==> config.mk <==
export PLATFORM = asap7
export DESIGN_NAME = fetch_prefetch_unit
export DESIGN_NICKNAME = d
export VERILOG_FILES = /design/src/rtl/fetch_prefetch_unit_pkg.sv /design/src/rtl/fetch_fifo.sv /design/src/rtl/fetch_prefetch_unit.sv
export SDC_FILE = /design/constraint.sdc
export NUM_CORES = 1
export LEC_CHECK = 0
export ABC_CLOCK_PERIOD_IN_PS = 620
export BUFFER_PORTS_ARGS = -buffer_cell BUFx2_ASAP7_75t_R
export CAP_MARGIN = 20
export CORE_ASPECT_RATIO = 0.8
export CORE_MARGIN = 1.5
export CORE_UTILIZATION = 46
export CORNER = TC
export CTS_CLUSTER_SIZE = 30
export DETAILED_ROUTE_END_ITERATION = 16
export HOLD_SLACK_MARGIN = 10.0
export PLACE_DENSITY_LB_ADDON = 0.08
export SYNTH_ARGS = -nofsm -noshare
export SYNTH_HDL_FRONTEND = slang
export SYNTH_HIERARCHICAL = 1
export SYNTH_MINIMUM_KEEP_SIZE = 0
export SYNTH_SLANG_ARGS = --single-unit
export TNS_END_PERCENT = 10
==> constraint.sdc <==
# times in ps, capacitances in fF
create_clock -name clk -period 620 [get_ports clk]
set_clock_uncertainty 10 [all_clocks]
set_input_delay 31 -clock clk [delete_from_list [all_inputs] [get_ports clk]]
set_output_delay 31 -clock clk [all_outputs]
set_load 2 [all_outputs]
==> src/rtl/fetch_prefetch_unit_pkg.sv <==
// Shared definitions for the instruction-fetch front end.
//   XLEN / ILEN      : address and instruction widths
//   RESET_PC_DEFAULT : first fetch address after reset
//   NOP_INST         : canonical NOP (addi x0,x0,0), used by decode to insert bubbles
//   fetch_entry_t    : one prefetch buffer entry, {pc, inst}
package fetch_prefetch_unit_pkg;

    localparam int XLEN = 32;
    localparam int ILEN = 32;

    localparam logic [XLEN-1:0] RESET_PC_DEFAULT = 32'h0000_0000;
    localparam logic [ILEN-1:0] NOP_INST         = 32'h0000_0013;

    typedef struct packed {
        logic [XLEN-1:0] pc;
        logic [ILEN-1:0] inst;
    } fetch_entry_t;

endpackage

==> src/rtl/fetch_fifo.sv <==
// Synchronous DEPTH-entry FIFO of fetch_entry_t used as the prefetch buffer.
// Ports:
//   clk, rst          : clock, synchronous active-high reset
//   push, push_data   : write push_data at the tail (caller guarantees room)
//   pop               : advance the head (ignored when empty)
//   flush             : empty the FIFO; wins over push and pop
//   head              : entry at the head, meaningful while empty=0
//   count, full, empty: occupancy
module fetch_fifo
    import fetch_prefetch_unit_pkg::*;
#(
    parameter int DEPTH = 4
) (
    input  logic                     clk,
    input  logic                     rst,
    input  logic                     push,
    input  fetch_entry_t             push_data,
    input  logic                     pop,
    input  logic                     flush,
    output fetch_entry_t             head,
    output logic [$clog2(DEPTH):0]   count,
    output logic                     full,
    output logic                     empty
);

    localparam int PW = $clog2(DEPTH);
    localparam logic [PW-1:0] PTR_ONE  = 1;
    localparam logic [PW:0]   CNT_ONE  = 1;
    localparam logic [PW:0]   CNT_FULL = (PW+1)'(DEPTH);

    fetch_entry_t  mem [DEPTH];
    logic [PW-1:0] wr_ptr;
    logic [PW-1:0] rd_ptr;
    logic          do_pop;

    assign empty  = (count == '0);
    assign full   = (count == CNT_FULL);
    assign do_pop = pop & ~empty;
    // Storage is cleared on reset so the head reads as all-zero until the first push.
    assign head   = mem[rd_ptr];

    always_ff @(posedge clk) begin
        if (rst) begin
            wr_ptr <= '0;
            rd_ptr <= '0;
            count  <= '0;
            for (int i = 0; i < DEPTH; i++) begin
                mem[i] <= '0;
            end
        end else if (flush) begin
            wr_ptr <= '0;
            rd_ptr <= '0;
            count  <= '0;
        end else begin
            if (push) begin
                mem[wr_ptr] <= push_data;
                wr_ptr      <= wr_ptr + PTR_ONE;
            end
            if (do_pop) begin
                rd_ptr <= rd_ptr + PTR_ONE;
            end
            case ({push, do_pop})
                2'b10:   count <= count + CNT_ONE;
                2'b01:   count <= count - CNT_ONE;
                default: count <= count;
            endcase
        end
    end

endmodule

==> src/rtl/fetch_prefetch_unit.sv <==
// Instruction-fetch front end: owns the PC, issues single-word reads to
// instruction memory (at most one outstanding), buffers returned words with
// their PCs and hands them to decode.
// Ports:
//   clk, rst                 : clock, synchronous active-high reset
//   en                       : fetch enable (buffered entries still drain when low)
//   imem_req, imem_addr      : one-cycle read strobe and word address
//   imem_rvalid, imem_rdata  : read return, one or more cycles after the request
//   redirect, redirect_pc    : flush the buffer, drop in-flight data, restart at redirect_pc
//   inst_valid, inst_ready   : decode handshake
//   inst, inst_pc            : head instruction and its PC
//
// Decode handshake: an instruction transfers in every cycle where
// inst_valid && inst_ready && !redirect; inst/inst_pc hold steady while
// inst_valid is high and no transfer occurs; inst_valid does not wait on inst_ready.
module fetch_prefetch_unit #(
    parameter int XLEN = fetch_prefetch_unit_pkg::XLEN,
    parameter int DEPTH = 4,
    parameter logic [XLEN-1:0] RESET_PC = fetch_prefetch_unit_pkg::RESET_PC_DEFAULT
) (
    input  logic            clk,
    input  logic            rst,
    input  logic            en,
    output logic            imem_req,
    output logic [XLEN-1:0] imem_addr,
    input  logic            imem_rvalid,
    input  logic [XLEN-1:0] imem_rdata,
    input  logic            redirect,
    input  logic [XLEN-1:0] redirect_pc,
    output logic            inst_valid,
    input  logic            inst_ready,
    output logic [XLEN-1:0] inst,
    output logic [XLEN-1:0] inst_pc
);

    import fetch_prefetch_unit_pkg::*;

    localparam int PW = $clog2(DEPTH);
    localparam logic [PW+1:0] CN_ONE   = 1;
    localparam logic [PW+1:0] CN_DEPTH = (PW+2)'(DEPTH);
    localparam logic [XLEN-1:0] PC_STEP  = 4;
    localparam logic [XLEN-1:0] ALIGN_MASK = ~(XLEN'(3));

    logic [XLEN-1:0] fetch_pc;
    logic [XLEN-1:0] req_pc;      // address of the read currently outstanding
    logic            outstanding;
    logic            discard;     // outstanding read belongs to a flushed stream

    fetch_entry_t    head;
    fetch_entry_t    push_data;
    logic [PW:0]     fifo_count;
    logic            fifo_full;
    logic            fifo_empty;

    logic            push;
    logic            pop;
    logic            issue;
    logic [PW+1:0]   count_next;

    // Redirect cancels both ends of the buffer in its cycle.
    assign push = imem_rvalid & outstanding & ~discard & ~redirect;
    assign pop  = ~fifo_empty & inst_ready & ~redirect;

    always_comb begin
        count_next = {1'b0, fifo_count};
        if (push) count_next = count_next + CN_ONE;
        if (pop)  count_next = count_next - CN_ONE;
    end

    // Issuing only while count_next < DEPTH reserves a slot for the returning
    // word, so the FIFO can never be pushed while full.
    assign issue = ~rst & en & ~redirect & (~outstanding | imem_rvalid) &
                   (count_next < CN_DEPTH);

    assign imem_req  = issue;
    assign imem_addr = fetch_pc;

    assign push_data.pc   = req_pc;
    assign push_data.inst = imem_rdata;

    assign inst_valid = ~fifo_empty;
    assign inst       = head.inst;
    assign inst_pc    = head.pc;

    always_ff @(posedge clk) begin
        if (rst) begin
            fetch_pc    <= RESET_PC;
            req_pc      <= RESET_PC;
            outstanding <= 1'b0;
            discard     <= 1'b0;
        end else begin
            if (redirect) begin
                fetch_pc <= redirect_pc & ALIGN_MASK;
            end else if (issue) begin
                fetch_pc <= fetch_pc + PC_STEP;
            end

            if (issue) begin
                req_pc <= fetch_pc;
            end

            // A return and a new issue in the same cycle keep outstanding set.
            if (issue) begin
                outstanding <= 1'b1;
            end else if (imem_rvalid) begin
                outstanding <= 1'b0;
            end

            if (outstanding & imem_rvalid) begin
                discard <= 1'b0;
            end
            // Read still in flight across a redirect: its data must not be buffered.
            if (redirect & outstanding & ~imem_rvalid) begin
                discard <= 1'b1;
            end
        end
    end

    fetch_fifo #(
        .DEPTH(DEPTH)
    ) u_fifo (
        .clk       (clk),
        .rst       (rst),
        .push      (push & (~fifo_full | pop)),
        .push_data (push_data),
        .pop       (pop),
        .flush     (redirect),
        .head      (head),
        .count     (fifo_count),
        .full      (fifo_full),
        .empty     (fifo_empty)
    );

endmodule

==> metrics.yaml, run 1 <==
run_status:
  run_status: "finished, final reports clean"
routing:
  routed_wl_mm: 5.10
  antenna_left: 0
  drc: 0
  first_pass_iters: 4
  initialDrtViolationCount: 438
  viasPerCell: 7.31
  wl_per_cell_um: 2.23
  wl_m3_mm: 2.39
  dr_wl_m4_um: 358
  wl_m2_mm: 2.24
  vias: 16700
timing:
  slew_headroom_pct: 24.1
  setup_slack_ps: 107
  drv_slew: 0
  finalSetupViolCount: 0
  worstMarginPinSlew_ps: 243
  finalHoldViolCount: 0
  timing.fmax_ghz: 1.95
  whs_ps: 14.3
  post-route-period-util_pct: 82.8
  rsz0062_at_grt: "no"
  fin_crit_ps: 513
  final.setup.tns_ps: 0
clocking:
  cts.repair.resized: 0
  clock-sinks: 327
  cts.clk_slew.worst_paths_ps: 25
  cts_tree: "built"
  cts-htree-levels: 1
  cts.path.max_buffers: 3
  numCtsBuffers: 18
  clock-root-buffer: "BUFx8"
  clock_latency_ps: 91
setup_path:
  arrival_ps: 472
  cp_slowest_cell: "DFFHQNx3"
  max_stage_delay_ps: 78
  path_class: "flip-flop to output pin"
  cp.required_ps: 579
  r2r_slack_ps: 140
  crit_path_start_kind: "flip-flop"
  cp_cell_sequence: "BUFx10 > BUFx24 > OA211x2 > AO21x1 > BUFx2"
  rr_worst_depth: 8
  end_kind: "output pin"
  r2r_end: "u_fifo/mem[0][30]"
  reg2reg_from: "u_fifo/count[0]"
  cp_max_fo: 101
floorplanning:
  die_x_um: 28.0
  die_h_um: 23.0
  start_util_pct: 46.8
  ios: 168
  dieArea_um2: 644
  row_count: 73
  coreArea_um2: 492
final_layout:
  design_area_um2: 260
  area_delta_synth_final_pct: 13.2
  multi_input_area_um2: 108
  drive_gt1_share_pct: 35.0
  nFillCells: 2603
  seq_area_um2: 95.4
  n_antenna_cell: 0
  final_nets: 2197
placement:
  placedInstanceArea_um2: 234
  io_buffers: 163
  dp_hpwl_mm: 2.92
  post-place-ws_ps: 142
  gp_congestion: 0.548
flow_run:
  drv_cap: 0
logic_synthesis:
  synthDistinctLibCells: 36
  yosysSeqAreaShare_pct: 41.5
  ys_warn_count: 33
  synth.top_cell.area_share_pct: 41.5
  syn_inst: 1819
  yosysTopAreaCell: "DFFHQNx1"
  synth-seq-cells: 327
  syn_area_um2: 230
  synth_area_leaders: "DFFHQNx1 (41%), AO21x1 (8.0%), OA21x2 (7.0%)"
  synth_area_per_cell_um2: 0.126
power_and_ir_drop:
  power.density_nw_per_um2: 4620
  p_leak_uw: 0.265
  irDropWorstVdd_v: 0.00196
  p_total_uw: 1200
min_path:
  whs_path_depth: 6
  hold_class: "input pin to flip-flop"
  hold_end: "imem_addr[2]"
  min_from: "redirect_pc[2]"
global_routing:
  grt_overflow: 0
  grt_pass1_vias: 15300
  grt_pass1_wl_mm: 7.97
  grt_max_degree: 153
  track_usage_pct: 9.28
## cell usage in the layout (no fill, tap or decap), types with 2 or more instances in the layout
| cell type | netlist | final |
|---|---|---|
| XNOR2x2 | 3 | 3 |
| OA31x2 | 2 | 2 |
| AOI211x1 | 2 | 2 |
| BUFx16f | 0 | 16 |
| BUFx3 | 22 | 8 |
| BUFx6f | 4 | 5 |
| BUFx24 | 0 | 3 |
| AOI22x1 | 2 | 2 |
| DFFHQNx1 | 327 | 325 |
| BUFx8 | 0 | 3 |
| NOR2x1 | 106 | 106 |
| AND4x1 | 3 | 3 |
| OAI21x1 | 134 | 134 |
| AND2x2 | 7 | 7 |
| OR5x1 | 5 | 5 |
| BUFx10 | 0 | 3 |
| OA21x2 | 158 | 158 |
| INVx3 | 0 | 4 |
| AND3x1 | 83 | 83 |
| TIELOx1 | 1 | 10 |
| OR4x1 | 12 | 12 |
| BUFx2 | 114 | 420 |
| AO22x1 | 86 | 86 |
| OR2x2 | 6 | 6 |
| AO31x2 | 2 | 2 |
| AO21x1 | 210 | 210 |
| AOI21x1 | 4 | 4 |
| OR3x1 | 19 | 19 |
| BUFx4f | 2 | 3 |
| INVx1 | 277 | 275 |
| XOR2x2 | 2 | 2 |
| AO32x1 | 14 | 14 |
| INVx2 | 1 | 3 |
| NAND2x1 | 97 | 97 |
| OA211x2 | 95 | 95 |
## sequential cells by signal (all words and copies together) (netlist names), named ones only
| signal | cells |
|---|---|
| req_pc | 30 |
| outstanding | 1 |
| imem_addr | 30 |
| discard | 1 |
| u_fifo/rd_ptr | 2 |
| u_fifo/count | 3 |
| u_fifo/wr_ptr | 2 |
| u_fifo/mem | 256 |
## repair_timing
action / 4_1_cts / 5_1_grt
setup buffers: 0 / 0
hold buffers: 250 / 5
endpoints found under the hold margin: 162 / 7
## cells by family (layout without fill, tap and decap cells)
logic type      Yosys count  count (layout)  synth area share [%]
other cells               1              10                0.0190
flops                   327             327                  41.5
buf+inv                 434             744                  11.7
xor+xnor                  5               5                 0.349
simple gates            340             340                  13.2
compound gates          712             712                  33.3
## synth_stat cells
cell type,number
OR4x1,12
AO22x1,86
OA21x2,158
AND2x4,1
NOR2x1,106
OA211x2,95
NAND2x1,97
AND3x1,83
AO32x1,14
OR3x1,19
XOR2x2,2
OAI21x1,134
TIELOx1,1
DFFHQNx1,327
BUFx12f,14
AO33x2,1
INVx2,1
AOI22x1,2
AO31x2,2
OR2x2,6
BUFx6f,4
AO22x2,1
BUFx4f,2
OA31x2,2
BUFx2,114
AOI211x1,2
AOI21x1,4
AO221x1,1
OR5x1,5
INVx1,277
AND2x2,7
NOR3x1,1
AO21x1,210
AND4x1,3
XNOR2x2,3
BUFx3,22
## worst max-delay path by stage
stage          cells after the start       startpoint                 to  slack, ps
3_5_place_dp                       8         redirect  u_fifo/mem[2][11]        142
2_1_floorplan                     10  u_fifo/count[1]      imem_addr[11]        260
6_report                           5        flip-flop           inst[10]        107
5_1_grt                            8  u_fifo/count[0]           imem_req         98
4_1_cts                            8  u_fifo/count[0]           imem_req        133
3_3_place_gp                       8         redirect  u_fifo/mem[2][10]        144
## through the flow
stage                     utilization [%]  instances
after floorplan                         -       1828
after global placement               47.6       1997
after detailed placement             47.6       1997
after CTS                            52.8       2278
after global routing                 52.9       2284
final                                52.9       2284
## layer usage
metal,part of all wire [%],up-vias,track usage (%)
M6,0,0,0
M5,2.1,0,1.32
M1,-,6720,-
M7,0,-,0
M4,7.0,109,2.14
M2,44,9136,23.1
M3,47,725,18.5
## final cells by class
type | count | area share [%]
Tie cell | 10 | 0.168
Inverter | 278 | 4.69
Clock buffer | 27 | 2.73
Tap cell | 146 | 1.64
Clock inverter | 4 | 0.112
Sequential cell | 327 | 36.6
Timing Repair Buffer | 435 | 12.7
Multi-Input combinational cell | 1057 | 41.3
## critical path: cells and delay by family (launching register included)
family	cells	cell delay (ps)
DFF	1	78
buffers and inverters	3	116
AOI/OAI and AO/OA	2	95
## where the power goes
group | total (µW) | internal (µW) | switching (µW) | leakage (µW)
Sequential | 644 | 634 | 9.79 | 0.0720
Combinational | 98.5 | 47.3 | 51.0 | 0.182
Clock | 461 | 242 | 219 | 0.0113
Power figures use the tool's default switching activity.
==> inputs of run 2 (changes only) <==
--- a/config.mk
+++ b/config.mk
@@ -5,7 +5,7 @@
 export SDC_FILE = /design/constraint.sdc
 export NUM_CORES = 1
 export LEC_CHECK = 0
-export ABC_CLOCK_PERIOD_IN_PS = 620
+export ABC_CLOCK_PERIOD_IN_PS = 490
 export BUFFER_PORTS_ARGS = -buffer_cell BUFx2_ASAP7_75t_R
 export CAP_MARGIN = 20
 export CORE_ASPECT_RATIO = 0.8
==> constraint.sdc (replaced) <==
# times in ps, capacitances in fF
create_clock -name clk -period 490 [get_ports clk]
set_clock_uncertainty 10 [all_clocks]
set_input_delay 24.5 -clock clk [delete_from_list [all_inputs] [get_ports clk]]
set_output_delay 24.5 -clock clk [all_outputs]
set_load 2 [all_outputs]
==> run 2 against run 1 <==
  * Critical path depth rose by 3
  * Utilization rose by 0.76 points
  * Setup slack got worse by 87 ps
  * First-iteration DRC count fell by 16%
  * Non-clock buffer count rose by 38
  * Critical endpoint is now imem_req
  * Largest cell class unchanged
  * Largest power group unchanged
==> metrics.yaml, run 2 (synthesis gave the netlist of run 1 again) <==
routing:
  initialDrtViolationCount: 370
  wl_per_cell_um: 2.20
  drc: 0
  vias: 16800
  antenna_left: 0
  viasPerCell: 7.25
  routed_wl_mm: 5.12
  first_pass_iters: 4
setup_path:
  cp.required_ps: 456
  arrival_ps: 436
  cp_max_fo: 52
  path_class: "flip-flop to output pin"
  end_kind: "output pin"
  rr_worst_depth: 11
  crit_path_start_kind: "flip-flop"
placement:
  dp_hpwl_mm: 3.00
  gp_congestion: 0.544
  io_buffers: 163
global_routing:
  grt_pass1_vias: 15400
  track_usage_pct: 9.31
  grt_max_degree: 67
  grt_pass1_wl_mm: 8.02
  grt_overflow: 0
timing:
  fin_crit_ps: 470
  finalHoldViolCount: 0
  final.setup.tns_ps: 0
  rsz0062_at_grt: "no"
  drv_slew: 0
  post-route-period-util_pct: 95.9
  timing.fmax_ghz: 2.13
  slew_headroom_pct: 23.7
  finalSetupViolCount: 0
  worstMarginPinSlew_ps: 244
clocking:
  cts.path.max_buffers: 3
  cts-htree-levels: 1
  clock-sinks: 327
  numCtsBuffers: 19
  cts.clk_slew.worst_paths_ps: 24
  clock_latency_ps: 91
  cts_tree: "built"
  clock-root-buffer: "BUFx8"
floorplanning:
  row_count: 73
  coreArea_um2: 492
  dieArea_um2: 644
  start_util_pct: 46.8
  ios: 168
  die_h_um: 23.0
  die_x_um: 28.0
final_layout:
  final_cell_mix: "BUFx2 (437), DFFHQNx1 (325), INVx1 (275)"
  drive_gt1_share_pct: 36.3
  final_common_cell: "BUFx2"
  area_delta_synth_final_pct: 14.8
  final_nets: 2236
  largest_reg_flops: 256
  n_antenna_cell: 0
  top_register: "u_fifo/mem"
power_and_ir_drop:
  p_total_uw: 1540
  p_leak_uw: 0.271
  irDropWorstVdd_v: 0.00243
  power.density_nw_per_um2: 5820
min_path:
  whs_path_depth: 6
  hold_class: "input pin to flip-flop"
run_status:
  run_status: "finished, final reports clean"
flow_run:
  drv_cap: 0
==> run 2: path summary, 6_finish.rpt <==
kind                       end              start  slack (ps)
max                   imem_req    u_fifo/count[0]          20
min reg2reg  u_fifo/mem[3][36]  u_fifo/mem[3][36]          55
min                    discard        imem_rvalid          12
max reg2reg       imem_addr[7]    u_fifo/count[0]          66
==> run 2: timing repair <==
action	in CTS	in global routing
hold buffers	273	0
gates resized for setup	0	3
setup buffers	0	2
endpoints found under the hold margin	170	0
setup endpoints to repair	0	1
==> run 2: where the power goes <==
group / switching [µW] / total [µW] / internal [µW] / leakage, µW
registers: 12.1 / 817 / 805 / 0.0720
clock network: 281 / 592 / 312 / 0.0115
logic: 65.6 / 128 / 62.3 / 0.188
total: 358 / 1540 / 1180 / 0.271
==> run 2: layout make-up <==
| cell class | instances | area [µm²] |
|---|---|---|
| fillers | 2570 | 228 |
| multi-input cells | 1057 | 108 |
| flip-flops and latches | 327 | 95.4 |
| repair buffers | 473 | 36.3 |
| inverters | 278 | 12.2 |
| clock buffers | 30 | 7.35 |
| well taps | 146 | 4.26 |
| clock inverters | 3 | 0.467 |
| tie cells | 10 | 0.437 |
==> run 2: per-stage QoR <==
stage          hold slack (ps)  setup WS [ps]  cell area [µm²]  cells  utilization (%)
2_1_floorplan             20.8            130              230   1828                -
6_report                  12.2           19.9              264   2324             53.7
4_1_cts                   12.5           6.23              264   2322             53.6
3_3_place_gp              39.7           85.6              236   2016             48.0
3_5_place_dp              39.9           81.7              236   2016             48.0
5_1_grt                   11.7           4.10              264   2324             53.7
==> run 2: critical path: stages (launching register included) <==
cell and delay, ps:
DFFHQNx1 74, AND3x2 49, INVx1 15, AND4x1 23, AO31x2 24, OR3x1 35, INVx2 33, BUFx10 45
BUFx2 33
==> run 2: metal layers <==
metal,wire [µm],share of wire (%),GRT usage [%],vias up
M1,-,-,-,6799
M2,2290,45,23.1,9241
M3,2370,46,18.6,690
M4,356,6.9,2.18,108
M5,107,2.1,1.21,0
M6,0,0,0,0
M7,0,0,0,-
==> inputs of run 3 (changes only) <==
--- a/config.mk
+++ b/config.mk
@@ -18,7 +18,5 @@
 export PLACE_DENSITY_LB_ADDON = 0.08
 export SYNTH_ARGS = -nofsm -noshare
 export SYNTH_HDL_FRONTEND = slang
-export SYNTH_HIERARCHICAL = 1
-export SYNTH_MINIMUM_KEEP_SIZE = 0
 export SYNTH_SLANG_ARGS = --single-unit
 export TNS_END_PERCENT = 10
==> run 3 against run 2 <==
  * Die area shrank 2.2%
  * Sequential cell count shrank 8
  * Setup slack gained 2.7 ps
  * Critical path depth shrank 1
==> metrics.yaml, run 3 <==
placement:
  placedInstanceArea_um2: 230
  gp_congestion: 0.550
  dp_hpwl_mm: 3.04
  io_buffers: 161
timing:
  worstMarginPinSlew_ps: 247
  fin_crit_ps: 467
  finalSetupViolCount: 0
  slew_headroom_pct: 23.0
  whs_ps: 13.4
  timing.fmax_ghz: 2.14
  drv_slew: 0
  post-route-period-util_pct: 95.4
  rsz0062_at_grt: "no"
  final.setup.tns_ps: 0
  finalHoldViolCount: 0
logic_synthesis:
  ys_top_cells_by_count: "DFFHQNx1 (319), BUFx2 (184), AO21x1 (178)"
  synthArstFlopShare_pct: 0
  synthDistinctLibCells: 36
  synth-seq-cells: 319
  ys_warn_count: 1
  syn_inst: 1771
  synthFlopType: "DFFHQNx1"
  synth_area_leaders: "DFFHQNx1 (41%), OAI21x1 (8.4%), OA211x2 (8.0%)"
  yosysMostFrequentCell: "DFFHQNx1"
  synth_area_per_cell_um2: 0.127
  yosysTopAreaCell: "DFFHQNx1"
  syn_area_um2: 224
  synth.top_cell.area_share_pct: 41.5
  yosysSeqAreaShare_pct: 41.5
clocking:
  cts_tree: "built"
  clock-root-buffer: "BUFx8"
  clock-sinks: 319
  cts.clk_slew.worst_paths_ps: 20
  cts_setup_buffers: 0
  numCtsBuffers: 18
  clock_latency_ps: 91
  cts-htree-levels: 1
  cts.path.max_buffers: 3
power_and_ir_drop:
  power.density_nw_per_um2: 5830
  p_leak_uw: 0.268
  irDropWorstVdd_v: 0.00249
min_path:
  whs_path_depth: 6
  hold_class: "input pin to flip-flop"
  min_from: "redirect_pc[4]"
global_routing:
  grt_pass1_vias: 15400
  grt_pass1_wl_mm: 8.04
  grt_overflow: 0
  track_usage_pct: 9.76
  grt_max_degree: 146
floorplanning:
  die_x_um: 27.7
  dieArea_um2: 630
  start_util_pct: 46.9
  die_h_um: 22.8
  ios: 168
  coreArea_um2: 479
  row_count: 72
setup_path:
  reg2reg_from: "u_fifo.count[0]"
  cp_slowest_cell: "DFFHQNx1"
  cp_max_fo: 15
  cp.required_ps: 456
  arrival_ps: 433
  crit_path_start_kind: "flip-flop"
  path_class: "flip-flop to output pin"
  cp_cell_sequence: "OR2x2 > OR5x1 > AO21x1 > NAND3x1 > INVx1 > BUFx3 > BUFx2"
  critPathLaunch: "u_fifo.count[0]"
  max_stage_delay_ps: 75
  crit_family: "buffers and inverters"
  critPathBufInv: 3
  rr_worst_depth: 10
  end_kind: "output pin"
  crit_cells: 7
routing:
  drc: 0
  antenna_left: 0
  routed_wl_mm: 5.22
  initialDrtViolationCount: 435
  wl_per_cell_um: 2.34
  viasPerCell: 7.53
  vias: 16800
  first_pass_iters: 4
final_layout:
  design_area_um2: 258
  n_antenna_cell: 0
  drive_gt1_share_pct: 40.5
  final_cell_mix: "BUFx2 (443), DFFHQNx1 (317), AO21x1 (178)"
  multi_input_area_um2: 109
  post-route-util_pct: 53.8
  final_nets: 2146
  nFillCells: 2509
  largest_reg_flops: 248
  seq_area_um2: 93.1
  top_register: "u_fifo.mem"
  area_delta_synth_final_pct: 14.9
  final_common_cell: "BUFx2"
flow_run:
  drv_cap: 0
run_status:
  run_status: "finished, final reports clean"
run 3: changes by cell type after synthesis, sizes merged, moves of 34 or more:
| cell | previous run | this run |
|---|---|---|
| INV | 278 | 172 |
| OR3 | 19 | 113 |
| AO22 | 87 | 14 |
| AND3 | 83 | 13 |
| OA211 | 95 | 153 |
| OA21 | 158 | 117 |
| OR2 | 6 | 42 |
| BUF | 156 | 190 |
run 3: worst paths after layout:
kind	slack [ps]	end
worst max register to register	69	imem_addr[3]
worst min-delay path	13	imem_addr[4]
worst min register to register	52	u_fifo.mem[1][43]
worst max-delay path	23	imem_req
run 3: stage by stage:
| step | cells | worst slack [ps] | total power, µW |
|---|---|---|---|
| 3_5_place_dp | 1920 | 73.9 | 915 |
| 4_1_cts | 2231 | 21.7 | 1510 |
| 3_3_place_gp | 1920 | 74.6 | 915 |
| 2_1_floorplan | 1774 | 132 | 891 |
| 6_report | 2231 | 22.6 | 1500 |
| 5_1_grt | 2231 | 4.09 | 1530 |
run 3: layout make-up:
| type | count | area share, % |
|---|---|---|
| Clock inverter | 2 | 0.0679 |
| Clock buffer | 29 | 2.82 |
| Multi-Input combinational cell | 1089 | 42.5 |
| Tap cell | 144 | 1.63 |
| Timing Repair Buffer | 472 | 13.9 |
| Tie cell | 4 | 0.0679 |
| Sequential cell | 319 | 36.1 |
| Inverter | 172 | 2.94 |
run 3: logic make-up (layout without fill, tap and decap cells):
group,after synthesis,in the layout,synth area share [%]
buffers and inverters,362,675,9.69
flip-flops,319,319,41.5
XOR/XNOR,7,7,0.507
AND/OR/NAND/NOR,422,422,16.8
other,1,4,0.0195
AO/OA/AOI/OAI,660,660,31.5
run 3: worst register-to-register path: stages (launching register included):
cell	delay (ps)
DFFHQNx1	75
OR2x2	33
OR5x1	50
AO21x1	32
NAND3x1	25
INVx1	47
BUFx3	49
AO32x1	38
BUFx2	19
AO21x1	21
BUFx2	19
run 3: timing repair:
action	4_1_cts	5_1_grt
resized for setup	0	0
hold buffers	280	0
endpoints found under the hold margin	164	0
run 3: power breakdown:
part / switching (µW) / total, µW / internal [µW]
registers: 16.7 / 801 / 784
logic: 59.2 / 121 / 61.5
clock network: 270 / 580 / 310
run 3: layer usage:
| layer | routed length, µm | global-route usage, % |
|---|---|---|
| M7 | 0 | 0 |
| M5 | 161 | 1.86 |
| M6 | 0 | 0 |
| M3 | 2500 | 20.0 |
| M4 | 390 | 1.52 |
| M2 | 2170 | 23.9 |
